--- config.mk ---
export PLATFORM = ihp-sg13g2
export DESIGN_NAME = ika2151_dac_tx
export DESIGN_NICKNAME = d
export VERILOG_FILES = /design/src/rtl/ika2151_dac_tx.sv
export SDC_FILE = /design/constraint.sdc
export NUM_CORES = 1
export LEC_CHECK = 0
export ABC_AREA = 1
export BUFFER_PORTS_ARGS = -buffer_cell sg13g2_buf_1
export CORE_MARGIN = 22
export CORE_UTILIZATION = 40
export DETAILED_ROUTE_END_ITERATION = 8
export GPL_TIMING_DRIVEN = 0
export HOLD_SLACK_MARGIN = 0.1
export PLACE_DENSITY_LB_ADDON = 0.05
export SLEW_MARGIN = 40
export SYNTH_ARGS = -nofsm -noshare
export SYNTH_HDL_FRONTEND = slang
export SYNTH_SLANG_ARGS = --single-unit
--- constraint.sdc ---
create_clock -name i_EMUCLK -period 2.15 [get_ports i_EMUCLK]
set_input_delay 0.1075 -clock i_EMUCLK [delete_from_list [all_inputs] [get_ports i_EMUCLK]]
set_output_delay 0.1075 -clock i_EMUCLK [all_outputs]
set_load 0.01 [all_outputs]
--- src/rtl/ika2151_dac_tx.sv ---
// Serial DAC transmitter: once per 32-slot frame it latches the left/right sums, converts each to a
// 13-bit float word (10-bit mantissa, 3-bit exponent) and shifts both out with SH1/SH2 word strobes.
module ika2151_dac_tx #(
    parameter int SH_LEN   = 8,
    parameter int PAD_BITS = 3
) (
    input  logic        i_EMUCLK,
    input  logic        i_MRST,
    input  logic        i_phi1_NCEN_n,
    input  logic        i_CYCLE_SYNC,
    input  logic [15:0] i_ACC_L,
    input  logic [15:0] i_ACC_R,
    output logic        o_SO,
    output logic        o_SH1,
    output logic        o_SH2,
    output logic [12:0] o_DBG_L,
    output logic [12:0] o_DBG_R
);

    typedef enum logic {IDLE, RUN} state_t;

    state_t      state_reg, state_next;
    logic [4:0]  cnt_reg, cnt_next;
    logic [12:0] word_l_reg, word_l_next;
    logic [12:0] word_r_reg, word_r_next;
    logic        so_reg, so_next;
    logic        sh1_reg, sh1_next;
    logic        sh2_reg, sh2_next;
    logic        load;

    logic [31:0] acc_cat;
    logic [25:0] enc_cat;

    assign acc_cat = {i_ACC_R, i_ACC_L};

    // One encoder per channel: shift right by the fewest bits that leave a 10-bit signed value.
    genvar gi;
    generate
        for (gi = 0; gi < 2; gi++) begin : g_enc
            logic [15:0] x;
            logic [2:0]  n;
            logic        ok;
            assign x = acc_cat[gi*16 +: 16];
            always_comb begin
                n  = 3'd6;
                ok = 1'b1;
                for (int k = 5; k >= 0; k--) begin
                    ok = ok & (x[9+k] == x[15]);
                    if (ok) n = 3'(k);
                end
            end
            assign enc_cat[gi*13 +: 13] = {n + 3'd1, 10'(x >> n)};
        end
    endgenerate

    logic [12+PAD_BITS:0] frame_l, frame_r;

    always_comb begin
        state_next  = state_reg;
        cnt_next    = cnt_reg;
        word_l_next = word_l_reg;
        word_r_next = word_r_reg;
        load        = 1'b0;
        if (!i_phi1_NCEN_n) begin
            case (state_reg)
                IDLE: begin
                    if (i_CYCLE_SYNC) begin
                        load       = 1'b1;
                        state_next = RUN;
                        cnt_next   = 5'd0;
                    end
                end
                RUN: begin
                    // A wrap and a resync are the same event: reload and restart at slot 0.
                    if (i_CYCLE_SYNC || cnt_reg == 5'd31) begin
                        load     = 1'b1;
                        cnt_next = 5'd0;
                    end else begin
                        cnt_next = cnt_reg + 5'd1;
                    end
                end
                default: state_next = IDLE;
            endcase
        end
        if (load) begin
            word_l_next = enc_cat[12:0];
            word_r_next = enc_cat[25:13];
        end
        // Outputs are registered from next-state so slot 0 is driven by the loading slot.
        frame_l  = {word_l_next, {PAD_BITS{1'b0}}};
        frame_r  = {word_r_next, {PAD_BITS{1'b0}}};
        so_next  = (state_next == RUN) &&
                   (cnt_next[4] ? frame_r[cnt_next[3:0]] : frame_l[cnt_next[3:0]]);
        sh1_next = (state_next == RUN) && !cnt_next[4] && (cnt_next[3:0] >= 4'(16 - SH_LEN));
        sh2_next = (state_next == RUN) &&  cnt_next[4] && (cnt_next[3:0] >= 4'(16 - SH_LEN));
    end

    always_ff @(posedge i_EMUCLK) begin
        if (i_MRST) begin
            state_reg  <= IDLE;
            cnt_reg    <= 5'd0;
            word_l_reg <= 13'd0;
            word_r_reg <= 13'd0;
            so_reg     <= 1'b0;
            sh1_reg    <= 1'b0;
            sh2_reg    <= 1'b0;
        end else if (!i_phi1_NCEN_n) begin
            state_reg  <= state_next;
            cnt_reg    <= cnt_next;
            word_l_reg <= word_l_next;
            word_r_reg <= word_r_next;
            so_reg     <= so_next;
            sh1_reg    <= sh1_next;
            sh2_reg    <= sh2_next;
        end
    end

    assign o_SO    = so_reg;
    assign o_SH1   = sh1_reg;
    assign o_SH2   = sh2_reg;
    assign o_DBG_L = word_l_reg;
    assign o_DBG_R = word_r_reg;

endmodule

# After elaboration in Yosys (flattened, before gate mapping)

Index checks and enable logic that the tools add are counted.

Register bits after elaboration: 35
Latch bits: 0
RAM bits: 0
Bits in read-only memories: 0
Input bits: 36
Output and inout bits: 29
Word-level logic and storage cells: 74
Memories kept: 0

Add/sub/neg operators: 3
Multipliers: 0
Divide/modulo/power cells: 0
$lt $le $gt $ge: 2
Equality and inequality tests: 13
Shifts and indexed selects: 2
Muxes and demuxes: 29
Bitwise logic cells: 11
Reduce and logical (&&, ||, !) cells: 7

Operator list:

| operator              | count |
|---|---|
| $shr A16 B3 Y10       | 2 |
| $mux W3               | 9 |
| $mux W13              | 2 |
| $mux W5               | 3 |
| $eq A1 B1 Y1          | 12 |
| $and A1 B1 Y1         | 10 |
| $pmux W5 S2           | 1 |
| $bmux W1 S4           | 2 |
| $mux W1               | 8 |
| $add A3 B1 Y3 const B | 2 |
| $mux W2               | 3 |
| $add A5 B1 Y5 const B | 1 |
| $eq A5 B5 Y1 const B  | 1 |
| $logic_and A1 B1 Y1   | 5 |
| $lt A4 B5 Y1 const B  | 1 |
| $ge A4 B4 Y1 const B  | 1 |
| $pmux W1 S2           | 1 |
| $logic_not A1 Y1      | 1 |
| $logic_or A1 B1 Y1    | 1 |
| $not A1 Y1            | 1 |

# Depth between registers and ports, before layout

Gate-level depths: netlist of run 1.

Depth after elaboration: 13
Gate-level depth with buffers: 24
Gate-level depth less buffers: 22

# Worst setup path after synthesis of run 1

No wires, ideal clock.

Path type: in2reg
Start point: input port i_ACC_R[15]
End point: register so_reg (netlist: o_SO)
Setup time: 0.123 ns
Arrival: 1.544 ns
Required time: 2.027 ns
Path slack: 0.483 ns
Stages: 21
Path buffers: 3
Cell sequence: buf_16 > inv_8 > nand2_2 > o21ai_1 > nand2_2 > buf_8 > nand2_1 > nand2_2 > nand2_2 > buf_8 > o21ai_1 > nand2_1 > nand3_1 > o21ai_1 > nand2_2 > a21oi_2 > o21ai_1 > nand2_1 > nand2_2 > nor2_2 > a21oi_2

Longest elaborated chain between the ends: 13
Elaborated cells between the ends (all ways): 24
Those cells by class: add/sub: 1; eq/ne: 6; shift: 1; mux: 10; bitwise: 5; reduce/logical: 1

Ends and longest elaborated chain:

| element                                                      | RTL line | text |
|---|---|---|
| start, declared                                              | 12       | `input logic [15:0] i_ACC_R,` |
| $eq A1 B1 Y1                                                 | 48       | `ok = ok & (x[9+k] == x[15]);` |
| $mux W2 / $and A1 B1 Y1 (equally long branches)              | 49, 48   |  |
| $mux W3 / $and A1 B1 Y1 (equally long branches) (4 in a row) | 49, 48   |  |
| $mux W3                                                      | 49       | `if (ok) n = 3'(k);` |
| $add A3 B1 Y3 / $shr A16 B3 Y10 (equally long branches)      | 52       | `assign enc_cat[gi*13 +: 13] = {n + 3'd1, 10'(x >> n)};` |
| $mux W13 *                                                   | 85       | `if (load) begin` |
| $bmux W1 S4 *                                                | 93       | `(cnt_next[4] ? frame_r[cnt_next[3:0]] : frame_l[cnt_next[3:0]]);` |
| $mux W1 (not written as such) *                              | 93       |  |
| $mux W1 *                                                    | 93       |  |
| $logic_and A1 B1 Y1 *                                        | 92       | `so_next = (state_next == RUN) &&` |
| end signal, assigned                                         | 112      | `so_reg <= so_next;` |
| end, declared                                                | 26       | `logic so_reg, so_next;` |

Mark *: on every way between the ends. The rest lies on a longest branch, timed or not. The select of a mux whose other input is x is not followed.
A chain may end at the register's enable or synchronous reset.

# Final worst setup path of run 1

Start point: input port i_ACC_L[15]
End point: register so_reg (netlist: o_SO)

Longest elaborated chain between the ends: 13
Elaborated cells between the ends (all ways): 24
Those cells by class: add/sub: 1; eq/ne: 6; shift: 1; mux: 10; bitwise: 5; reduce/logical: 1

Ends and longest elaborated chain:

| element                                                      | RTL line | text |
|---|---|---|
| start, declared                                              | 11       | `input logic [15:0] i_ACC_L,` |
| $eq A1 B1 Y1                                                 | 48       |  |
| $mux W2 / $and A1 B1 Y1 (equally long branches) (2 in a row) | 49, 48   |  |
| $mux W3 / $and A1 B1 Y1 (equally long branches) (3 in a row) | 49, 48   |  |
| $mux W3                                                      | 49       |  |
| $add A3 B1 Y3 / $shr A16 B3 Y10 (equally long branches)      | 52       |  |
| $mux W13 *                                                   | 85       |  |
| $bmux W1 S4 *                                                | 93       |  |
| $mux W1 (not written as such) *                              | 93       |  |
| $mux W1 *                                                    | 93       |  |
| $logic_and A1 B1 Y1 *                                        | 92       |  |

Marks and branches as above.

==> results of run 1 <==
## kinds of logic (layout without fill, tap and decap cells)
family	count (synthesis)	after routing	share of synthesized area (%)
other	1	35	0.1306
DFF	35	35	30.86
AOI/OAI and AO/OA	106	106	18.12
buffers and inverters	72	184	12.97
and+or+nand+nor	240	240	36.09
xor gates and xnor gates	7	7	1.829
## metal layers
metal   up-vias  routed length, µm  track usage (%)
Metal1     1819                  -                -
Metal2     1523               7603            18.93
Metal3       55               5868            10.80
Metal4        0                340                0
Metal5        -                  0                0
## synthesized netlist by cell type, drive strengths merged, types with 4 or more instances
library cell	number	area, µm²
nor2	33	250.4
nand2	100	765.7
inv	48	304.8
o21ai	50	453.6
nand2b	15	136.1
dfrbpq	35	1715
nand3b	4	50.80
xnor2	4	58.06
a21oi	49	460.9
buf	24	415.5
nor3	9	81.65
nand3	72	653.2
## where the power goes
group	internal, µW	switching [µW]	total [µW]
combinational	181	258	439
clock	160	161	322
sequential	916	12.4	929
## path summary, 6_finish.rpt
| check | startpoint | to | slack, ns | depth (start not counted) |
|---|---|---|---|---|
| min | i_MRST | o_DBG_L[8] | 0.12 | 2 |
| max reg2reg | cnt_reg[0] | o_SO | 0.25 | 18 |
| max | i_ACC_L[15] | o_SO | 0.16 | 23 |
| min reg2reg | o_SH2 | o_SH2 | 0.31 | 2 |
## per-stage QoR
step	cell area, µm²	setup WS, ns	TNS [ns]
after floorplan	5802	0.4829	0
after global routing	6780	-0.01765	-0.01765
after detailed placement	6427	-0.7089	-3.628
final	6780	0.1619	0
after CTS	6688	0.001435	0
after global placement	6245	0.1205	0
## worst register-to-register path, delay by kind of cell, from the launching register on
kind / cells / stage delay, ns
simple gates: 9 / 0.73
compound gates: 5 / 0.45
buf+inv: 4 / 0.39
flops: 1 / 0.22
## area by class of cell
class / count / area, µm²
Clock buffer: 9 / 130.6
Tie cell: 35 / 254.0
Buffer: 24 / 415.5
Timing Repair Buffer: 98 / 811.0
Multi-Input combinational cell: 353 / 3123
Fill cell: 872 / 6555
Inverter: 48 / 304.8
Sequential cell: 35 / 1715
Clock inverter: 5 / 27.22
## timing repair
| item | in CTS | in global routing |
|---|---|---|
| hold endpoints to repair | 2 | 0 |
| endpoints found under the setup margin | 6 | 1 |
| hold buffers | 2 | 0 |
| pin swaps | 5 | 2 |
| gates resized for setup | 6 | 16 |
| setup buffers | 6 | 4 |
==> reports/results.tsv, run 1 <==
metric	value	unit
initial_core_util	41.66	%
grt_pass1_vias	3345	
nets	640	
cap_violations	0	
drc	0	
fin_crit	1.988	ns
clock_path_buffers	2	
ir_worst_vdd	2636	µV
status	complete, no violations	
worstPathCellList	buf_8, buf_2, nor2_2, nand2b_1, a21oi_2, buf_8, nand3_1, buf_4, buf_2, nand2_2, buf_8, buf_8, buf_2, o21ai_1, o21ai_1, a21oi_1, nand2_1, nand2_1, o21ai_1, nand2_1, a21oi_1, nor2_2, a21oi_2	
wl_per_cell	22.75	µm
clkSinkCount	35	
min_path_type	input port to flop	
fin_worst_skew	0.007097	ns
min_period_over_period	92.47	%
ys.flop_type	dfrbpq_1	
endpoint_kind	flop	
well_tap_count	0	
place_inst	581	
cts_tree	done	
clock_latency	0.22	ns
overflow	0	
die_y	161.9	µm
yosysWarnings	1	
antenna_found_initial	0	
io_pins	65	
core_area	13340	µm²
total_power	1689	µW
mostFrequentLayoutCells	buf_1 (90), nand2_1 (89), nand3_1 (72), o21ai_1 (50), inv_1 (47)	
die_w	161.9	µm
tightest_slew	0.3155	ns
finalCoreUtilization	50.84	%
drt-initial-drc-count	165	
path_delay_family	buffers and inverters	
max_stage_delay	0.12	ns
drv_fanout	0	
worst_setup_path_start_kind	input port	
critPathMaxFanout	8	
finalWirelength	13.81	mm
worst-path-buf-inv	8	
antenna_cells	0	
ys_seq_area_share	30.86	%
avgSynthCellArea	12.05	µm²
dp_hpwl	11.38	mm
cts_made_buffers	9	
crit_path_top_delay_cell	buf_2	
vias	3397	
layout_commonest_cell	buf_1	
powerDensity	249.1	nW/µm²
synth-seq-cells	35	
finalNonFillerCells	607	
drive_above_1_share	10.54	%
clk_pin_slew	0.04	ns
final_antenna_net_count	0	
crit_type	input port to flop	
die_area	26200	µm²
ctsRootBufferMaster	buf_4	
maxSlewViolCount	0	
hold_viol_final	0	
grt_usage	7.186	%
gp_congestion	0.5075	
syn_inst	461	
power_leakage	0.4289	µW
clock.fmax	0.5030	GHz
cp_common_cell	buf_8	
portBuffers	61	
vias_per_cell	5.596	
hold_ws	0.1224	ns
crit_required	2.25	ns
netlist_area	5556	µm²
area_growth	22.04	%
dr.pass1.iters	4	
slew_headroom	87.42	%
finalSetupViolations	0	
synth.distinct_cells	29	
num_rows	30	
grt_max_degree	9	
grt_first_pass_wirelength	21.51	mm
cts-htree-levels	3	
cp.arrival	2.09	ns
(Power assumes the default switching activity.)
==> inputs of run 2 (changes only) <==
ABC_AREA = default   (was 1)
SLEW_MARGIN = 25   (was 40)
==> run 2 against run 1 <==
Effect of this change: count of clock-buffer cells in the layout unchanged; largest cell class unchanged; routed wire length is 17% higher; synthesized area increased by 11%; clock power down 1%; sequential power grew 0.8%; first-iteration DRC count grew 33%; clock skew shrank 0.0039 ns; critical path depth is 7 lower.
==> reports/results.tsv, run 2 <==
metric	value	unit	change
status	complete, no violations		
r2r_end	o_SO		
yosysMostFrequentCell	o21ai_1		
cts_tree	done		
finalCoreUtilization	47.84	%	-3.0 points
gp_congestion	0.5059		-0.32%
wl_per_cell	26.58	µm	+17%
cap_violations	0		unchanged
die_y	168.2	µm	+3.9%
clock.fmax	0.4900	GHz	-2.6%
initial_core_util	41.18	%	-0.48 points
crit_required	2.25	ns	about the same
drt-initial-drc-count	219		+33%
area_growth	16.18	%	
io_pins	65		unchanged
critPathMaxFanout	8		unchanged
fin_area	7167	µm²	+5.7%
ctsRootBufferMaster	buf_4		
hold_ws	0.1126	ns	-0.009767 ns
ys_top_cells_by_area	dfrbpq_1 (28%), o21ai_1 (8.7%), nor2_1 (6.8%), a21oi_1 (6.8%), mux2_1 (5.3%)		
reg2regPathDepth	13		-5
ys_seq_area_share	27.80	%	-3.1 points
die_area	28290	µm²	+8.0%
grt_max_degree	9		unchanged
grt_usage	7.897	%	+0.71 points
antenna_found_initial	0		unchanged
cts_made_buffers	9		unchanged
cts-htree-levels	3		unchanged
syn_inst	481		+4.3%
min_period_over_period	94.93	%	+2.5 points
clock_path_buffers	2		unchanged
multi_input_area	3787	µm²	+21%
regArea	1715	µm²	unchanged
fin_worst_skew	0.003188	ns	-0.003909 ns
mostFrequentLayoutCells	buf_1 (100), o21ai_1 (59), nor2_1 (58), a21oi_1 (46), nand2_1 (43)		
antenna_cells	0		unchanged
final_antenna_net_count	0		unchanged
nets	643		+0.47%
grt_pass1_vias	3887		+16%
maxSlewViolCount	0		unchanged
hold_viol_final	0		unchanged
fin_crit	2.041	ns	+0.05292 ns
tightest_slew	0.2447	ns	-0.07076 ns
endpoint_kind	flop		
slew_headroom	90.24	%	+2.8 points
core_area	14980	µm²	+12%
place_area	7004	µm²	+9.0%
dp_hpwl	13.42	mm	+18%
ys.flop_type	dfrbpq_1		
synth_common_cells	o21ai_1 (59), nor2_1 (58), a21oi_1 (46), nand2_1 (43), dfrbpq_1 (35)		
drive_above_1_share	7.213	%	-3.3 points
overflow	0		unchanged
min_path_type	input port to flop		
num_rows	32		+6.7%
rsz0062_at_grt	false		
layout_commonest_cell	buf_1		
r2r_slack	0.18	ns	-0.07 ns
reg2reg_from	state_reg		
fillCellCount	991		+14%
clock_latency	0.23	ns	about the same
powerDensity	230.5	nW/µm²	-7.5%
yosys.area.top_type	dfrbpq_1		
finalSetupViolations	0		unchanged
netlist.area_leader.share	27.80	%	-3.1 points
dr.pass1.iters	4		unchanged
grt_first_pass_wirelength	25.65	mm	+19%
finalNonFillerCells	610		+0.49%
worst_setup_path_start_kind	input port		
cp-endpoint	o_SO		
cp.arrival	2.14	ns	+0.05 ns
place_inst	596		+2.6%
clkSinkCount	35		unchanged
vias	3774		+11%
avgSynthCellArea	12.83	µm²	+6.4%
clk_pin_slew	0.04	ns	about the same
drv_fanout	0		unchanged
netlist_area	6169	µm²	+11%
vias_per_cell	6.187		+11%
die_w	168.2	µm	+3.9%
crit_path_start	i_ACC_R[14]		
ir_worst_vdd	3620	µV	+37%
power_leakage	0.5042	µW	+18%
crit_type	input port to flop		
finalWirelength	16.21	mm	+17%
yosysWarnings	1		unchanged
synth.distinct_cells	33		+14%
synth-seq-cells	35		unchanged
total_power	1652	µW	-2.2%
drc	0		unchanged
portBuffers	52		-15%
well_tap_count	0		unchanged
run 2: cell count changes after synthesis, sizes merged, moves of 10 or more:
cell / change
nor2: +25
a22oi: +14
a221oi: +10
mux2: +18
buf: +25
nor3: +12
nand3: -61
nand2: -57
and2: +21
inv: -28
run 2: repair_timing:
item                                   in CTS  in global routing
setup buffers                               0                  0
hold buffers                                0                  0
setup endpoints to repair                   0                  9
endpoints found under the hold margin       0                  0
resized for setup                           0                  3
run 2: cell families (layout without fill, tap and decap cells):
logic type / after synthesis / in the layout / synth area share (%)
and+or+nand+nor: 209 / 209 / 29.00
AOI/OAI and AO/OA: 140 / 140 / 22.67
buffers and inverters: 69 / 164 / 10.71
DFF: 35 / 35 / 27.80
muxes: 24 / 24 / 9.001
xor gates and xnor gates: 3 / 3 / 0.7059
other: 1 / 35 / 0.1177
run 2: power by group:
| part | internal [µW] | switching, µW |
|---|---|---|
| Combinational | 172 | 227 |
| Sequential | 920 | 16.0 |
| Clock | 160 | 157 |
| Total | 1250 | 400 |
run 2: area by class of cell:
cell class,instances,area share [%]
buffer,49,7.696
tie,35,3.544
sequential,35,23.92
timing repair buffer,81,8.278
multi-input combinational,376,52.84
inverter,20,1.519
clock buffer,9,1.823
clock inverter,5,0.3797
run 2: worst max-delay path, cell delays in order:
cell and delay, ns:
buf_8 0.05, buf_1 0.15, or2_1 0.12, buf_4 0.10, o21ai_1 0.06, buf_4 0.09
buf_2 0.12, a21oi_2 0.09, buf_8 0.09, buf_1 0.17, mux4_1 0.27, and2_1 0.08
o21ai_1 0.17, nand3_1 0.13, a221oi_1 0.22, a21oi_1 0.11
run 2: metal layers:
metal	global-route usage, %	part of all wire (%)	vias up	routed length [µm]
Metal3	12.76	45	99	7291
Metal1	-	-	1928	-
Metal5	0	0	-	0
Metal2	19.50	51	1747	8261
Metal4	0.09608	4.1	0	659
run 2: worst min-delay path by stage:
stage	startpoint	endpoint	slack [ns]	cells after the start
2_1_floorplan	o_DBG_R[0]	o_DBG_R[0]	0.28	0
3_3_place_gp	o_DBG_L[0]	o_DBG_L[0]	0.31	2
3_5_place_dp	o_DBG_L[0]	o_DBG_L[0]	0.30	2
4_1_cts	i_MRST	o_DBG_R[4]	0.11	2
5_1_grt	i_MRST	o_DBG_R[4]	0.12	2
6_report	i_MRST	o_DBG_R[4]	0.11	2
run 2: stage by stage:
stage | TNS [ns] | setup slack [ns]
finish | 0 | 0.1090
global route | 0 | 0.03343
CTS | 0 | 0.01035
detailed placement | -0.1411 | -0.1411
global placement | 0 | 0.2616
floorplan | 0 | 0.6154
==> inputs of run 3 (changes only) <==
SLEW_MARGIN = default   (was 25)
clock period = 2.3 ns   (was 2.15 ns; I/O delays follow)
==> run 3 against run 2 <==
Effect of this change: global-route usage stayed put; worst setup slack better by 0.086 ns; critical path depth stayed put; core utilization hardly changed; sequential cell count stayed put; first-iteration DRC count is 0.46% lower; final area hardly changed; sequential power is 6.5% lower; clock power is 6.3% lower.
==> reports/results.tsv, run 3 (synthesized netlist as in run 2, its figures left out) <==
metric	value	unit	change
fin_crit	2.105	ns	
tightest_slew	0.2453	ns	+0.0006366 ns
reg2reg_from	cnt_reg[0]		
vias_per_cell	6.202		+0.24%
min_path_type	input port to flop		
worst_setup_path_start_kind	input port		
grt_pass1_vias	3887		unchanged
cts-htree-levels	3		unchanged
drc	0		unchanged
drv_fanout	0		unchanged
initial_core_util	41.18	%	unchanged
r2r_slack	0.27	ns	+0.09 ns
finalWirelength	16.20	mm	about the same
clock_path_buffers	2		unchanged
holdBufCountCts	0		unchanged
tns	0	ns	unchanged
clock_latency	0.23	ns	about the same
rsz0062_at_grt	false		
cts_tree	done		
crit_type	input port to flop		
cts_made_buffers	9		unchanged
critPathMaxFanout	8		unchanged
status	complete, no violations		
num_rows	32		unchanged
clock.fmax	0.4751	GHz	
ctsRootBufferMaster	buf_4		
cp.arrival	2.21	ns	+0.07 ns
gp_congestion	0.5059		unchanged
maxSlewViolCount	0		unchanged
core_area	14980	µm²	unchanged
slew_headroom	90.22	%	about the same
dr.pass1.iters	4		unchanged
finalNonFillerCells	610		unchanged
dp_hpwl	13.42	mm	unchanged
cp-endpoint	o_SO		
antenna_found_initial	0		unchanged
grtUsagemetal4	0.09608	%	unchanged
clk_pin_slew	0.04	ns	about the same
mostFrequentLayoutCells	buf_1 (102), o21ai_1 (59), nor2_1 (58), a21oi_1 (46), nand2_1 (43)		
place_inst	596		unchanged
dp_slack	0.001443	ns	+0.1425 ns
setup_slack	0.1952	ns	+0.08619 ns
cap_violations	0		unchanged
ir_worst_vdd	3384	µV	-6.5%
layout_commonest_cell	buf_1		
crit_required	2.40	ns	+0.15 ns
grt_first_pass_wirelength	25.65	mm	unchanged
endpoint_kind	flop		
die_area	28290	µm²	unchanged
reg2regPathDepth	14		+1
metal2_usage	19.50	%	unchanged
vias	3783		+0.24%
busiest_layer	Metal2		
grt_use_metal3	12.76	%	unchanged
fin_worst_skew	0.004108	ns	+0.0009203 ns
clkSinkCount	35		unchanged
wl_per_cell	26.56	µm	about the same
die_w	168.2	µm	unchanged
crit_path_start	i_ACC_R[15]		
min_period_over_period	91.51	%	
finalSetupViolations	0		unchanged
drt-initial-drc-count	218		-0.46%
power_leakage	0.5041	µW	about the same
nets	643		unchanged
well_tap_count	0		unchanged
drive_above_1_share	6.885	%	-0.33 points
grt_usage	7.897	%	unchanged
r2r_end	o_DBG_L[10]		
finalCoreUtilization	47.82	%	about the same
die_y	168.2	µm	unchanged
portBuffers	52		unchanged
powerDensity	215.7	nW/µm²	-6.4%
overflow	0		unchanged
grt_max_degree	9		unchanged
final_antenna_net_count	0		unchanged
antenna_cells	0		unchanged
io_pins	65		unchanged
hold_viol_final	0		unchanged
area_growth	16.12	%	about the same
-- run 3: layer usage --
layer / vias up / wire [µm]
Metal5: - / 0
Metal4: 0 / 694
Metal2: 1749 / 8183
Metal3: 107 / 7322
Metal1: 1927 / -
-- run 3: worst min path at each step --
stage                     startpoint         end  slack (ns)  depth (start not counted)
after floorplan           o_DBG_R[0]  o_DBG_R[0]        0.29                          0
after global placement    o_DBG_L[0]  o_DBG_L[0]        0.31                          2
after detailed placement  o_DBG_L[0]  o_DBG_L[0]        0.30                          2
after CTS                     i_MRST  o_DBG_R[4]        0.12                          2
after global routing          i_MRST  o_DBG_R[4]        0.12                          2
final                         i_MRST  o_DBG_R[4]        0.12                          2
-- run 3: critical path: stages --
cell      delay (ns)
buf_1           0.06
buf_4           0.09
buf_1           0.16
nand4_1         0.14
o21ai_1         0.07
buf_4           0.12
buf_1           0.18
a21oi_2         0.11
buf_8           0.09
buf_1           0.14
mux4_1          0.21
and2_1          0.08
o21ai_1         0.17
nand3_1         0.13
a221oi_1        0.21
a21oi_1         0.11
-- run 3: final cells by class --
class                   instances  area (µm²)
clock inverters                 5       27.22
multi-input cells             376        3787
inverters                      20       108.9
plain buffers                  49       551.6
fillers                       992        7816
repair buffers                 81       589.7
tie cells                      35       254.0
flip-flops and latches         35        1715
clock buffers                   9       130.6
-- run 3: through the flow --
| stage | power (µW) | hold WS [ns] | instance area (µm²) |
|---|---|---|---|
| floorplan | 1139 | 0.2877 | 6416 |
| global placement | 1237 | 0.3068 | 6793 |
| detailed placement | 1255 | 0.3031 | 7004 |
| CTS | 1552 | 0.1211 | 7161 |
| global route | 1619 | 0.1239 | 7163 |
| finish | 1545 | 0.1192 | 7163 |
-- run 3: repair_timing --
| action | 4_1_cts | 5_1_grt |
|---|---|---|
| endpoints found under the setup margin | 0 | 2 |
| hold endpoints to repair | 0 | 0 |
| setup buffers | 0 | 0 |
| resized for setup | 0 | 1 |
-- run 3: power by group --
group          internal (µW)  total, µW  switching, µW
combinational            160        372            212
clock                    150        298            148
sequential               860        875           14.9
